`src/rtl/cpu_io_slave_if.sv`:
```
// CPU I/O bus and register-file port bundle for cpu_io_slave.
// slave  : the CPLD responder (drives read data, pad enables and register strobes)
// master : the CPU pins plus the register file (drive strobes/data in, return reg_rdata)
interface cpu_io_slave_if;
    logic        ADS;
    logic        MIO;
    logic        WR;
    logic [2:0]  addr;
    logic [23:0] data_in;
    logic [23:0] data_out;
    logic        data_oe;
    logic        bdir;
    logic [2:0]  reg_addr;
    logic [23:0] reg_wdata;
    logic        reg_wr;
    logic        reg_rd;
    logic [23:0] reg_rdata;

    modport slave (
        input  ADS, MIO, WR, addr, data_in, reg_rdata,
        output data_out, data_oe, bdir, reg_addr, reg_wdata, reg_wr, reg_rd
    );

    modport master (
        output ADS, MIO, WR, addr, data_in, reg_rdata,
        input  data_out, data_oe, bdir, reg_addr, reg_wdata, reg_wr, reg_rd
    );
endinterface

```
`src/rtl/cpu_io_slave.sv`:
```
// CPLD-side responder for the CPU I/O bus. Synchronises the async strobes,
// frames I/O cycles (MIO=0), then issues one register write or drives read data.
// Optional read path: define CPU_IO_SLAVE_READ_EN to build reg_rd/data_out/DRIVE;
// without it, reads are only framed and reg_rd/data_oe/bdir/data_out stay 0.
module cpu_io_slave #(
    parameter int SYNC_STAGES  = 2,
    parameter int DATA_SETTLE  = 2,
    parameter int DRIVE_CYCLES = 6
) (
    input logic           clk,
    input logic           rst,
    cpu_io_slave_if.slave bus
);

    // state | meaning
    // IDLE  | no bus cycle in progress, reg_addr holds last value
    // ADDR  | I/O cycle latched, waiting for ADS to return high
    // DATA  | settle timer running; write strobe or read fetch at terminal count
    // DRIVE | read data on the pads for DRIVE_CYCLES clk (read build only)

    typedef enum logic [1:0] {
        IDLE  = 2'd0,
        ADDR  = 2'd1,
        DATA  = 2'd2,
        DRIVE = 2'd3
    } state_t;

    localparam int                SYNC_W    = 30;
    localparam logic [SYNC_W-1:0] SYNC_RST  = {1'b1, 1'b1, 1'b0, 3'd0, 24'd0};
    localparam logic [3:0]        SETTLE_LD = 4'(DATA_SETTLE);
    localparam logic [3:0]        DRIVE_LD  = 4'(DRIVE_CYCLES);

    logic [SYNC_W-1:0] sync_q [SYNC_STAGES];
    logic              s_ads, s_mio, s_wr;
    logic [2:0]        s_addr;
    logic [23:0]       s_data;
    logic              ads_prev;
    logic              start;

    state_t      state, state_nxt;
    logic [3:0]  cnt, cnt_nxt;
    logic        cyc_wr;
    logic [2:0]  addr_q;
    logic        wr_q;
    logic [23:0] wdata_q;

    logic        data_end;
    logic        wr_fire;
    logic        rd_fire;
    logic        drive_on;
`ifdef CPU_IO_SLAVE_READ_EN
    logic        rd_done;
`endif

    assign {s_ads, s_mio, s_wr, s_addr, s_data} = sync_q[SYNC_STAGES-1];
    assign start = ads_prev & ~s_ads & ~s_mio;

    // Bring all CPU pins into the clk domain together so addr/data line up with ADS
    always_ff @(posedge clk) begin
        if (rst) begin
            for (int i = 0; i < SYNC_STAGES; i++) sync_q[i] <= SYNC_RST;
            ads_prev <= 1'b1;
        end else begin
            sync_q[0] <= {bus.ADS, bus.MIO, bus.WR, bus.addr, bus.data_in};
            for (int i = 1; i < SYNC_STAGES; i++) sync_q[i] <= sync_q[i-1];
            ads_prev <= s_ads;
        end
    end

    // State register, timer and per-cycle address/direction latch
    always_ff @(posedge clk) begin
        if (rst) begin
            state  <= IDLE;
            cnt    <= 4'd0;
            cyc_wr <= 1'b0;
            addr_q <= 3'd0;
        end else begin
            state <= state_nxt;
            cnt   <= cnt_nxt;
            if (start) begin
                cyc_wr <= s_wr;
                addr_q <= s_addr;
            end
        end
    end

    // Next state: a new start wins everywhere, so an in-flight cycle is simply dropped
    always_comb begin
        state_nxt = state;
        cnt_nxt   = cnt;
        if (start) begin
            state_nxt = ADDR;
        end else begin
            case (state)
                IDLE: ;
                ADDR: begin
                    if (s_ads) begin
                        state_nxt = DATA;
                        cnt_nxt   = SETTLE_LD;
                    end
                end
                DATA: begin
                    if (cnt <= 4'd1) begin
                        cnt_nxt = cyc_wr ? 4'd0 : DRIVE_LD;
`ifdef CPU_IO_SLAVE_READ_EN
                        state_nxt = cyc_wr ? IDLE : DRIVE;
`else
                        state_nxt = IDLE;
`endif
                    end else begin
                        cnt_nxt = cnt - 4'd1;
                    end
                end
`ifdef CPU_IO_SLAVE_READ_EN
                DRIVE: begin
                    if (cnt <= 4'd1) begin
                        state_nxt = IDLE;
                        cnt_nxt   = 4'd0;
                    end else begin
                        cnt_nxt = cnt - 4'd1;
                    end
                end
`endif
                default: state_nxt = IDLE;
            endcase
        end
    end

    // Output decode: strobes fire on the decrement that reaches zero, pads follow DRIVE
    always_comb begin
        data_end = ~start & (state == DATA) & (cnt <= 4'd1);
        wr_fire  = data_end & cyc_wr;
        rd_fire  = 1'b0;
        drive_on = 1'b0;
`ifdef CPU_IO_SLAVE_READ_EN
        rd_done  = data_end & ~cyc_wr;
        rd_fire  = ~rst & ~start & (state == ADDR) & s_ads & ~cyc_wr;
        drive_on = (state == DRIVE);
`endif
    end

    // Write strobe and its data launch together so reg_wdata only moves with reg_wr
    always_ff @(posedge clk) begin
        if (rst) begin
            wr_q    <= 1'b0;
            wdata_q <= 24'd0;
        end else begin
            wr_q <= wr_fire;
            if (wr_fire) wdata_q <= s_data;
        end
    end

`ifdef CPU_IO_SLAVE_READ_EN
    logic        rd_pend;
    logic [23:0] rd_buf;
    logic [23:0] dout_q;

    // Grab reg_rdata exactly one clk after reg_rd; bypass if settle ends on that clk
    always_ff @(posedge clk) begin
        if (rst) begin
            rd_pend <= 1'b0;
            rd_buf  <= 24'd0;
            dout_q  <= 24'd0;
        end else begin
            rd_pend <= rd_fire;
            if (rd_pend) rd_buf <= bus.reg_rdata;
            if (rd_done) dout_q <= rd_pend ? bus.reg_rdata : rd_buf;
        end
    end

    assign bus.data_out = dout_q;
`else
    logic unused_rdata;
    assign unused_rdata = ^bus.reg_rdata;
    assign bus.data_out = 24'd0;
`endif

    assign bus.reg_addr  = addr_q;
    assign bus.reg_wdata = wdata_q;
    assign bus.reg_wr    = wr_q;
    assign bus.reg_rd    = rd_fire;
    assign bus.data_oe   = drive_on;
    assign bus.bdir      = drive_on;

endmodule

```
`src/flat_wrapper.sv`:
```
// flat-port wrapper written by rule: the top's interface ports become plain ports
module cpu_io_slave_flat 
#(
    parameter int SYNC_STAGES  = 2,
    parameter int DATA_SETTLE  = 2,
    parameter int DRIVE_CYCLES = 6
)
  (clk, rst, bus_ADS, bus_MIO, bus_WR, bus_addr, bus_data_in, bus_reg_rdata, bus_data_out, bus_data_oe, bus_bdir, bus_reg_addr, bus_reg_wdata, bus_reg_wr, bus_reg_rd);
  cpu_io_slave_if bus_i ();
  input logic clk;
  input logic rst;
  input wire logic [$bits(bus_i.ADS)-1:0] bus_ADS;
  input wire logic [$bits(bus_i.MIO)-1:0] bus_MIO;
  input wire logic [$bits(bus_i.WR)-1:0] bus_WR;
  input wire logic [$bits(bus_i.addr)-1:0] bus_addr;
  input wire logic [$bits(bus_i.data_in)-1:0] bus_data_in;
  input wire logic [$bits(bus_i.reg_rdata)-1:0] bus_reg_rdata;
  output wire logic [$bits(bus_i.data_out)-1:0] bus_data_out;
  output wire logic [$bits(bus_i.data_oe)-1:0] bus_data_oe;
  output wire logic [$bits(bus_i.bdir)-1:0] bus_bdir;
  output wire logic [$bits(bus_i.reg_addr)-1:0] bus_reg_addr;
  output wire logic [$bits(bus_i.reg_wdata)-1:0] bus_reg_wdata;
  output wire logic [$bits(bus_i.reg_wr)-1:0] bus_reg_wr;
  output wire logic [$bits(bus_i.reg_rd)-1:0] bus_reg_rd;
  assign bus_i.ADS = bus_ADS;
  assign bus_i.MIO = bus_MIO;
  assign bus_i.WR = bus_WR;
  assign bus_i.addr = bus_addr;
  assign bus_i.data_in = bus_data_in;
  assign bus_i.reg_rdata = bus_reg_rdata;
  assign bus_data_out = bus_i.data_out;
  assign bus_data_oe = bus_i.data_oe;
  assign bus_bdir = bus_i.bdir;
  assign bus_reg_addr = bus_i.reg_addr;
  assign bus_reg_wdata = bus_i.reg_wdata;
  assign bus_reg_wr = bus_i.reg_wr;
  assign bus_reg_rd = bus_i.reg_rd;
  cpu_io_slave #(.SYNC_STAGES(SYNC_STAGES), .DATA_SETTLE(DATA_SETTLE), .DRIVE_CYCLES(DRIVE_CYCLES)) u_core (.clk(clk), .rst(rst), .bus(bus_i));
endmodule
```
`config.mk`:
```
export PLATFORM = ihp-sg13g2
export DESIGN_NAME = cpu_io_slave_flat
export DESIGN_NICKNAME = d
export VERILOG_FILES = /design/src/rtl/cpu_io_slave_if.sv /design/src/rtl/cpu_io_slave.sv /design/src/flat_wrapper.sv
export SDC_FILE = /design/constraint.sdc
export NUM_CORES = 1
export LEC_CHECK = 0
export BUFFER_PORTS_ARGS = -buffer_cell sg13g2_buf_2
export CAP_MARGIN = 20
export CORE_AREA = 18 18 135 138
export DETAILED_ROUTE_END_ITERATION = 8
export DIE_AREA = 0 0 153 156
export PLACE_DENSITY = 0.86
export SYNTH_ARGS = -nofsm -noshare
export SYNTH_HDL_FRONTEND = slang
export SYNTH_SLANG_ARGS = --single-unit
```
`constraint.sdc`:
```
create_clock -name clk -period 1.13 [get_ports clk]
set_input_delay 0.1695 -clock clk [delete_from_list [all_inputs] [get_ports clk]]
set_output_delay 0.1695 -clock clk [all_outputs]
set_load 0.03 [all_outputs]
```
==> flow_summary.toml, run 1 <==
[sta]
max_freq_ghz = 0.9681
setup_viol = 0
holdWs_ns = 0.1001
worst_pin_slew_ns = 0.2537
drv_fanout = 1
final_max_slew_viol_count = 0
timing.final.crit_period_ns = 1.033
rsz0062_at_grt = "false"
tns_ns = 0
fin_crit_sh_pct = 91.41
hold_viol = 0
slew_headroom_pct = 89.88
skew_ns = 0.005164

[global_route]
track_usage_pct = 6.877
grt_pass1_wl_um = 18000
grt_max_degree = 17
antenna_found_initial = 0
grt_overflow_total = 0
grt_pass1_vias = 2717

[setup_path]
r2r-start = "u_core.ads_prev$_SDFF_PP1_"
cp_max_fo = 8
slowest_delay_ns = 0.22
rrSetupSlack_ns = 0.1
crit_arrival_ns = 1.23
reg2reg_to = "u_core.bus.reg_wdata[2]$_SDFFE_PP0P_"
criticalPathCategory = "reg2reg"
cp_slowest_cell = "buf_1"
start_kind = "flip-flop"
required_ns = 1.33
ff2ff_path_depth = 5
crit_chain = "nor2b_1, a21oi_2, buf_1, nand3_1, a21oi_1"
cp-end-kind = "flip-flop"

[die]
rows = 31
dieHeight_um = 156
taps = 0
die_w_um = 153
dieArea_um2 = 23870
io_pins = 111
core_area_um2 = 13670
start_util_pct = 50.92

[cts]
cts-root-buf = "buf_4"
cts_max_level = 4
path_clk_slew_ns = 0.04
cts_buffers = 17
max-clock-path-buffers = 2
cts_tree = "built"
cts.sinks = 96
clk_latency_ns = 0.33

[synth]
netlist_area_um2 = 6960
synth-main-ff-cell = "dfrbpq_1"
ys_seq_area_share_pct = 67.57
syn_avg_cell_area_um2 = 20.78
ys_ff_latch = 96
synthCells = 335
yosysWarnings = 1
ys_types = 30

[drt]
via_per_inst = 4.703
wirelength_metal2_um = 6691
dr_wl_metal3_um = 4455
drtIter0Drc = 107
antenna_left = 0
vias = 2577
firstDrtPassIters = 4
wirelength_um = 11380
wire_per_inst_um = 20.77
metal4_length_um = 236
drcViolationCount = 0

[min_path]
hold_depth = 3
hp-class = "in2reg"
hp-start = "rst"
min_to = "u_core.cnt[0]$_SDFFE_PP0P_"

[placement]
portBuffers = 59
hpwl_um = 8519
gp_congestion = 0.5329

[pwr]
p_leak_nw = 345.2
p_int_mw = 5.881
swShare_pct = 13.83
sequentialPowerShare_pct = 68.7
clkPwrFrac_pct = 26.9
p_per_area_nw_per_um2 = 753.2
p_sw_mw = 0.9443
vdd_ir_drop_max_uv = 9070
comb_power_share_pct = 4.4

[cells_and_area]
syn2layout_area_growth_pct = 30.21
fin_nets = 606
drive_gt1_share_pct = 16.61
n_antenna_cell = 0
layout_common_cells = "dfrbpq_1, tiehi, buf_2"

[run]
drv_cap = 0

[status]
status = "finished with violations"
violations = "fanout limit"
==> critical path, delay by kind of cell (launching register included) <==
family	cells	cell delay, ns
AO/OA/AOI/OAI	2	0.27
buffers and inverters	1	0.22
flip-flops	1	0.19
AND/OR/NAND/NOR	2	0.22
==> registers in the layout (all words and copies together) (netlist names) <==
name and cells:
u_core.sync_q 60, u_core.bus.reg_wr 1, u_core.bus.reg_addr 3, u_core.bus.reg_wdata 24, u_core.ads_prev 1, u_core.cyc_wr 1
u_core.cnt 4, u_core.state 2
==> worst max path at each step <==
stage	start	end	cells past startpoint
global route	u_core.state[1]$_SDFFE_PP0P_	u_core.bus.reg_wdata[1]$_SDFFE_PP0P_	5
detailed placement	u_core.state[1]$_SDFFE_PP0P_	u_core.bus.reg_wdata[17]$_SDFFE_PP0P_	5
floorplan	u_core.cnt[3]$_SDFFE_PP0P_	u_core.bus.reg_wdata[1]$_SDFFE_PP0P_	6
global placement	u_core.cnt[1]$_SDFFE_PP0P_	u_core.bus.reg_wdata[10]$_SDFFE_PP0P_	5
finish	u_core.ads_prev$_SDFF_PP1_	u_core.bus.reg_wdata[2]$_SDFFE_PP0P_	5
CTS	u_core.state[1]$_SDFFE_PP0P_	u_core.bus.reg_wdata[18]$_SDFFE_PP0P_	5
==> Yosys cell counts (all sizes together) (2+ instances only) <==
cell	instances	area, um2
inv	5	27.22
nor2	3	21.77
nand3	25	226.8
dfrbpq	96	4703
nor2b	58	529.8
o21ai	33	299.4
buf	49	513.5
and2	2	18.14
nor3	5	52.62
nand2	5	39.92
a21oi	33	304.8
a22oi	2	21.70
or2	8	72.58
nand2b	4	41.73
==> layer usage <==
| layer | track usage, % | part of all wire [%] |
|---|---|---|
| Metal2 | 19.50 | 59 |
| Metal3 | 9.413 | 39 |
| Metal4 | 0 | 2.1 |
| Metal5 | 0 | 0 |
==> cell type report <==
type | instances | area [um2]
Clock buffer | 17 | 391.9
Fill cell | 648 | 4605
Inverter | 5 | 27.22
Multi-Input combinational cell | 183 | 1704
Sequential cell | 96 | 4703
Tie cell | 123 | 892.7
Timing Repair Buffer | 124 | 1344
==> metrics by stage <==
step	power, mW	cells	util [%]	worst slack (ns)	area, um2
final	6.826	548	66.31	0.09702	9063
after global routing	7.036	548	66.31	0.003679	9063
after CTS	6.859	547	66.18	0.01452	9045
after detailed placement	4.959	500	59.72	0.04147	8163
after global placement	4.952	500	59.72	0.09736	8163
after floorplan	4.918	456	-	0.2226	7838
==> cell families after synthesis <==
family / count (synthesis) / synth area share (%)
AOI/OAI and AO/OA: 70 / 9.384
buffers and inverters: 54 / 7.769
DFF: 96 / 67.57
muxes: 1 / 0.2607
other: 2 / 0.2086
and+or+nand+nor: 112 / 14.81
==> power groups by stage <==
| stage | registers [mW] | clock network (mW) | logic [mW] |
|---|---|---|---|
| global route | 4.69 | 2.01 | 0.333 |
| global placement | 4.73 | 0 | 0.219 |
| floorplan | 4.73 | 0 | 0.188 |
| finish | 4.69 | 1.83 | 0.303 |
| detailed placement | 4.74 | 0 | 0.224 |
| CTS | 4.69 | 1.88 | 0.288 |
==> timing repair <==
item,in CTS,in global routing
setup buffers,0,1
resized for setup,0,2
hold buffers,30,0
endpoints found under the hold margin,30,0
endpoints found under the setup margin,0,20
Note: power is estimated with default switching activity, not from simulation.
==> inputs of run 2 (changes only) <==
Settings changed: BUFFER_PORTS_ARGS -buffer_cell sg13g2_buf_2 to -buffer_cell sg13g2_buf_4.
==> flow_summary.toml, run 2 (synthesized netlist as in run 1, its figures left out) <==
[setup_path]
required_ns = 1.33
ff2ff_path_depth = 5
cp_max_fo = 7
criticalPathCategory = "reg2reg"
reg2reg_to = "u_core.bus.reg_wdata[17]$_SDFFE_PP0P_"
cp-end-kind = "flip-flop"
r2r-start = "u_core.cnt[1]$_SDFFE_PP0P_"
rrSetupSlack_ns = 0.09
start_kind = "flip-flop"
crit_arrival_ns = 1.24

[global_route]
grt_overflow_total = 0
grt_max_degree = 17
antenna_found_initial = 0
grt_pass1_vias = 2635
track_usage_pct = 6.759
grt_pass1_wl_um = 17650

[cts]
cts-root-buf = "buf_4"
cts_tree = "built"
cts_buffers = 17
cts.sinks = 96
max-clock-path-buffers = 2
path_clk_slew_ns = 0.03
cts_max_level = 4
clk_latency_ns = 0.34

[drt]
via_per_inst = 4.692
firstDrtPassIters = 4
metal4_length_um = 125
antenna_left = 0
dr_wl_metal3_um = 4460
drcViolationCount = 0
wirelength_um = 11250
drtIter0Drc = 105
vias = 2571
wirelength_metal2_um = 6666
wire_per_inst_um = 20.53

[min_path]
hold_depth = 1
hp-class = "reg2reg"
min_to = "u_core.sync_q[0][38]$_SDFF_PP0_"
hp-start = "u_core.sync_q[0][8]$_SDFF_PP0_"

[sta]
timing.final.crit_period_ns = 1.038
max_freq_ghz = 0.9630
slew_headroom_pct = 88.89
setup_viol = 0
fin_crit_sh_pct = 91.89
skew_ns = 0.006900
hold_viol = 0
drv_fanout = 1
final_max_slew_viol_count = 0
worst_pin_slew_ns = 0.2787
fin_ws_ns = 0.09163

[die]
start_util_pct = 50.92
rows = 31
taps = 0
die_w_um = 153
core_area_um2 = 13670
dieHeight_um = 156
io_pins = 111
dieArea_um2 = 23870

[cells_and_area]
largest_reg_flops = 60
syn2layout_area_growth_pct = 34.59
num-fill-cells = 590
n_antenna_cell = 0
seq_area_um2 = 4703
fin_nets = 606
top_register = "u_core.sync_q"
multi_input_area_um2 = 1704
drive_gt1_share_pct = 16.97
layout_common_cells = "dfrbpq_1, tiehi, buf_4"

[pwr]
sequentialPowerShare_pct = 68.5
comb_power_share_pct = 4.8
p_leak_nw = 344.4
swShare_pct = 13.67
clkPwrFrac_pct = 26.7
vdd_ir_drop_max_uv = 7222
p_sw_mw = 0.9356
p_int_mw = 5.907
finalPower_mw = 6.843
p_per_area_nw_per_um2 = 730.5

[status]
violations = "fanout limit"
status = "finished with violations"

[placement]
pre_cts_slack_ns = 0.04352
gp_congestion = 0.5330
portBuffers = 59
hpwl_um = 8227

[run]
drv_cap = 0
-- run 2: power groups by stage --
| stage | logic (mW) | registers (mW) | clock network [mW] |
|---|---|---|---|
| 2_1_floorplan | 0.188 | 4.73 | 0 |
| 3_3_place_gp | 0.241 | 4.73 | 0 |
| 3_5_place_dp | 0.246 | 4.73 | 0 |
| 4_1_cts | 0.311 | 4.69 | 1.87 |
| 5_1_grt | 0.361 | 4.69 | 2.00 |
| 6_report | 0.329 | 4.69 | 1.82 |
-- run 2: layer usage --
metal	up-vias	part of all wire, %	track usage (%)
Metal4	0	1.1	0
Metal1	1475	-	-
Metal2	1069	59	18.72
Metal3	27	40	9.587
Metal5	-	0	0
-- run 2: area by class of cell --
type | count | area share, %
inverter | 5 | 0.2905
tie | 123 | 9.529
timing repair buffer | 124 | 17.61
multi-input combinational | 183 | 18.19
clock buffer | 17 | 4.184
sequential | 96 | 50.20
-- run 2: critical path: stages (launching register included) --
cell and delay [ns]:
dfrbpq_1 0.22, nor3_2 0.15, and2_2 0.19, buf_2 0.14, nand3_1 0.11, a21oi_1 0.09
-- run 2: worst max path at each step --
stage	start	endpoint	slack, ns	cells past startpoint
after detailed placement	u_core.cnt[3]$_SDFFE_PP0P_	u_core.bus.reg_wdata[8]$_SDFFE_PP0P_	0.04	5
after CTS	u_core.cnt[3]$_SDFFE_PP0P_	u_core.bus.reg_wdata[8]$_SDFFE_PP0P_	0.02	5
final	u_core.cnt[1]$_SDFFE_PP0P_	u_core.bus.reg_wdata[17]$_SDFFE_PP0P_	0.09	5
after global routing	u_core.cnt[1]$_SDFFE_PP0P_	u_core.bus.reg_wdata[1]$_SDFFE_PP0P_	-0.01	5
after floorplan	u_core.cnt[3]$_SDFFE_PP0P_	u_core.bus.reg_wdata[1]$_SDFFE_PP0P_	0.22	6
after global placement	u_core.cnt[3]$_SDFFE_PP0P_	u_core.bus.reg_wdata[8]$_SDFFE_PP0P_	0.09	5
-- run 2: metrics by stage --
stage	utilization (%)	TNS (ns)	cells	instance area (um2)	hold slack [ns]
final	68.54	0	548	9368	0.2570
after global placement	61.85	0	498	8453	0.2468
after global routing	68.54	-0.04604	548	9368	0.2619
after detailed placement	61.85	0	498	8453	0.2478
after CTS	68.18	0	544	9319	0.002273
after floorplan	-	0	456	7838	0.2464
-- run 2: timing repair --
action	in CTS	in global routing
hold buffers	29	2
setup endpoints to repair	0	15
endpoints found under the hold margin	29	2
setup buffers	0	2
resized for setup	0	1
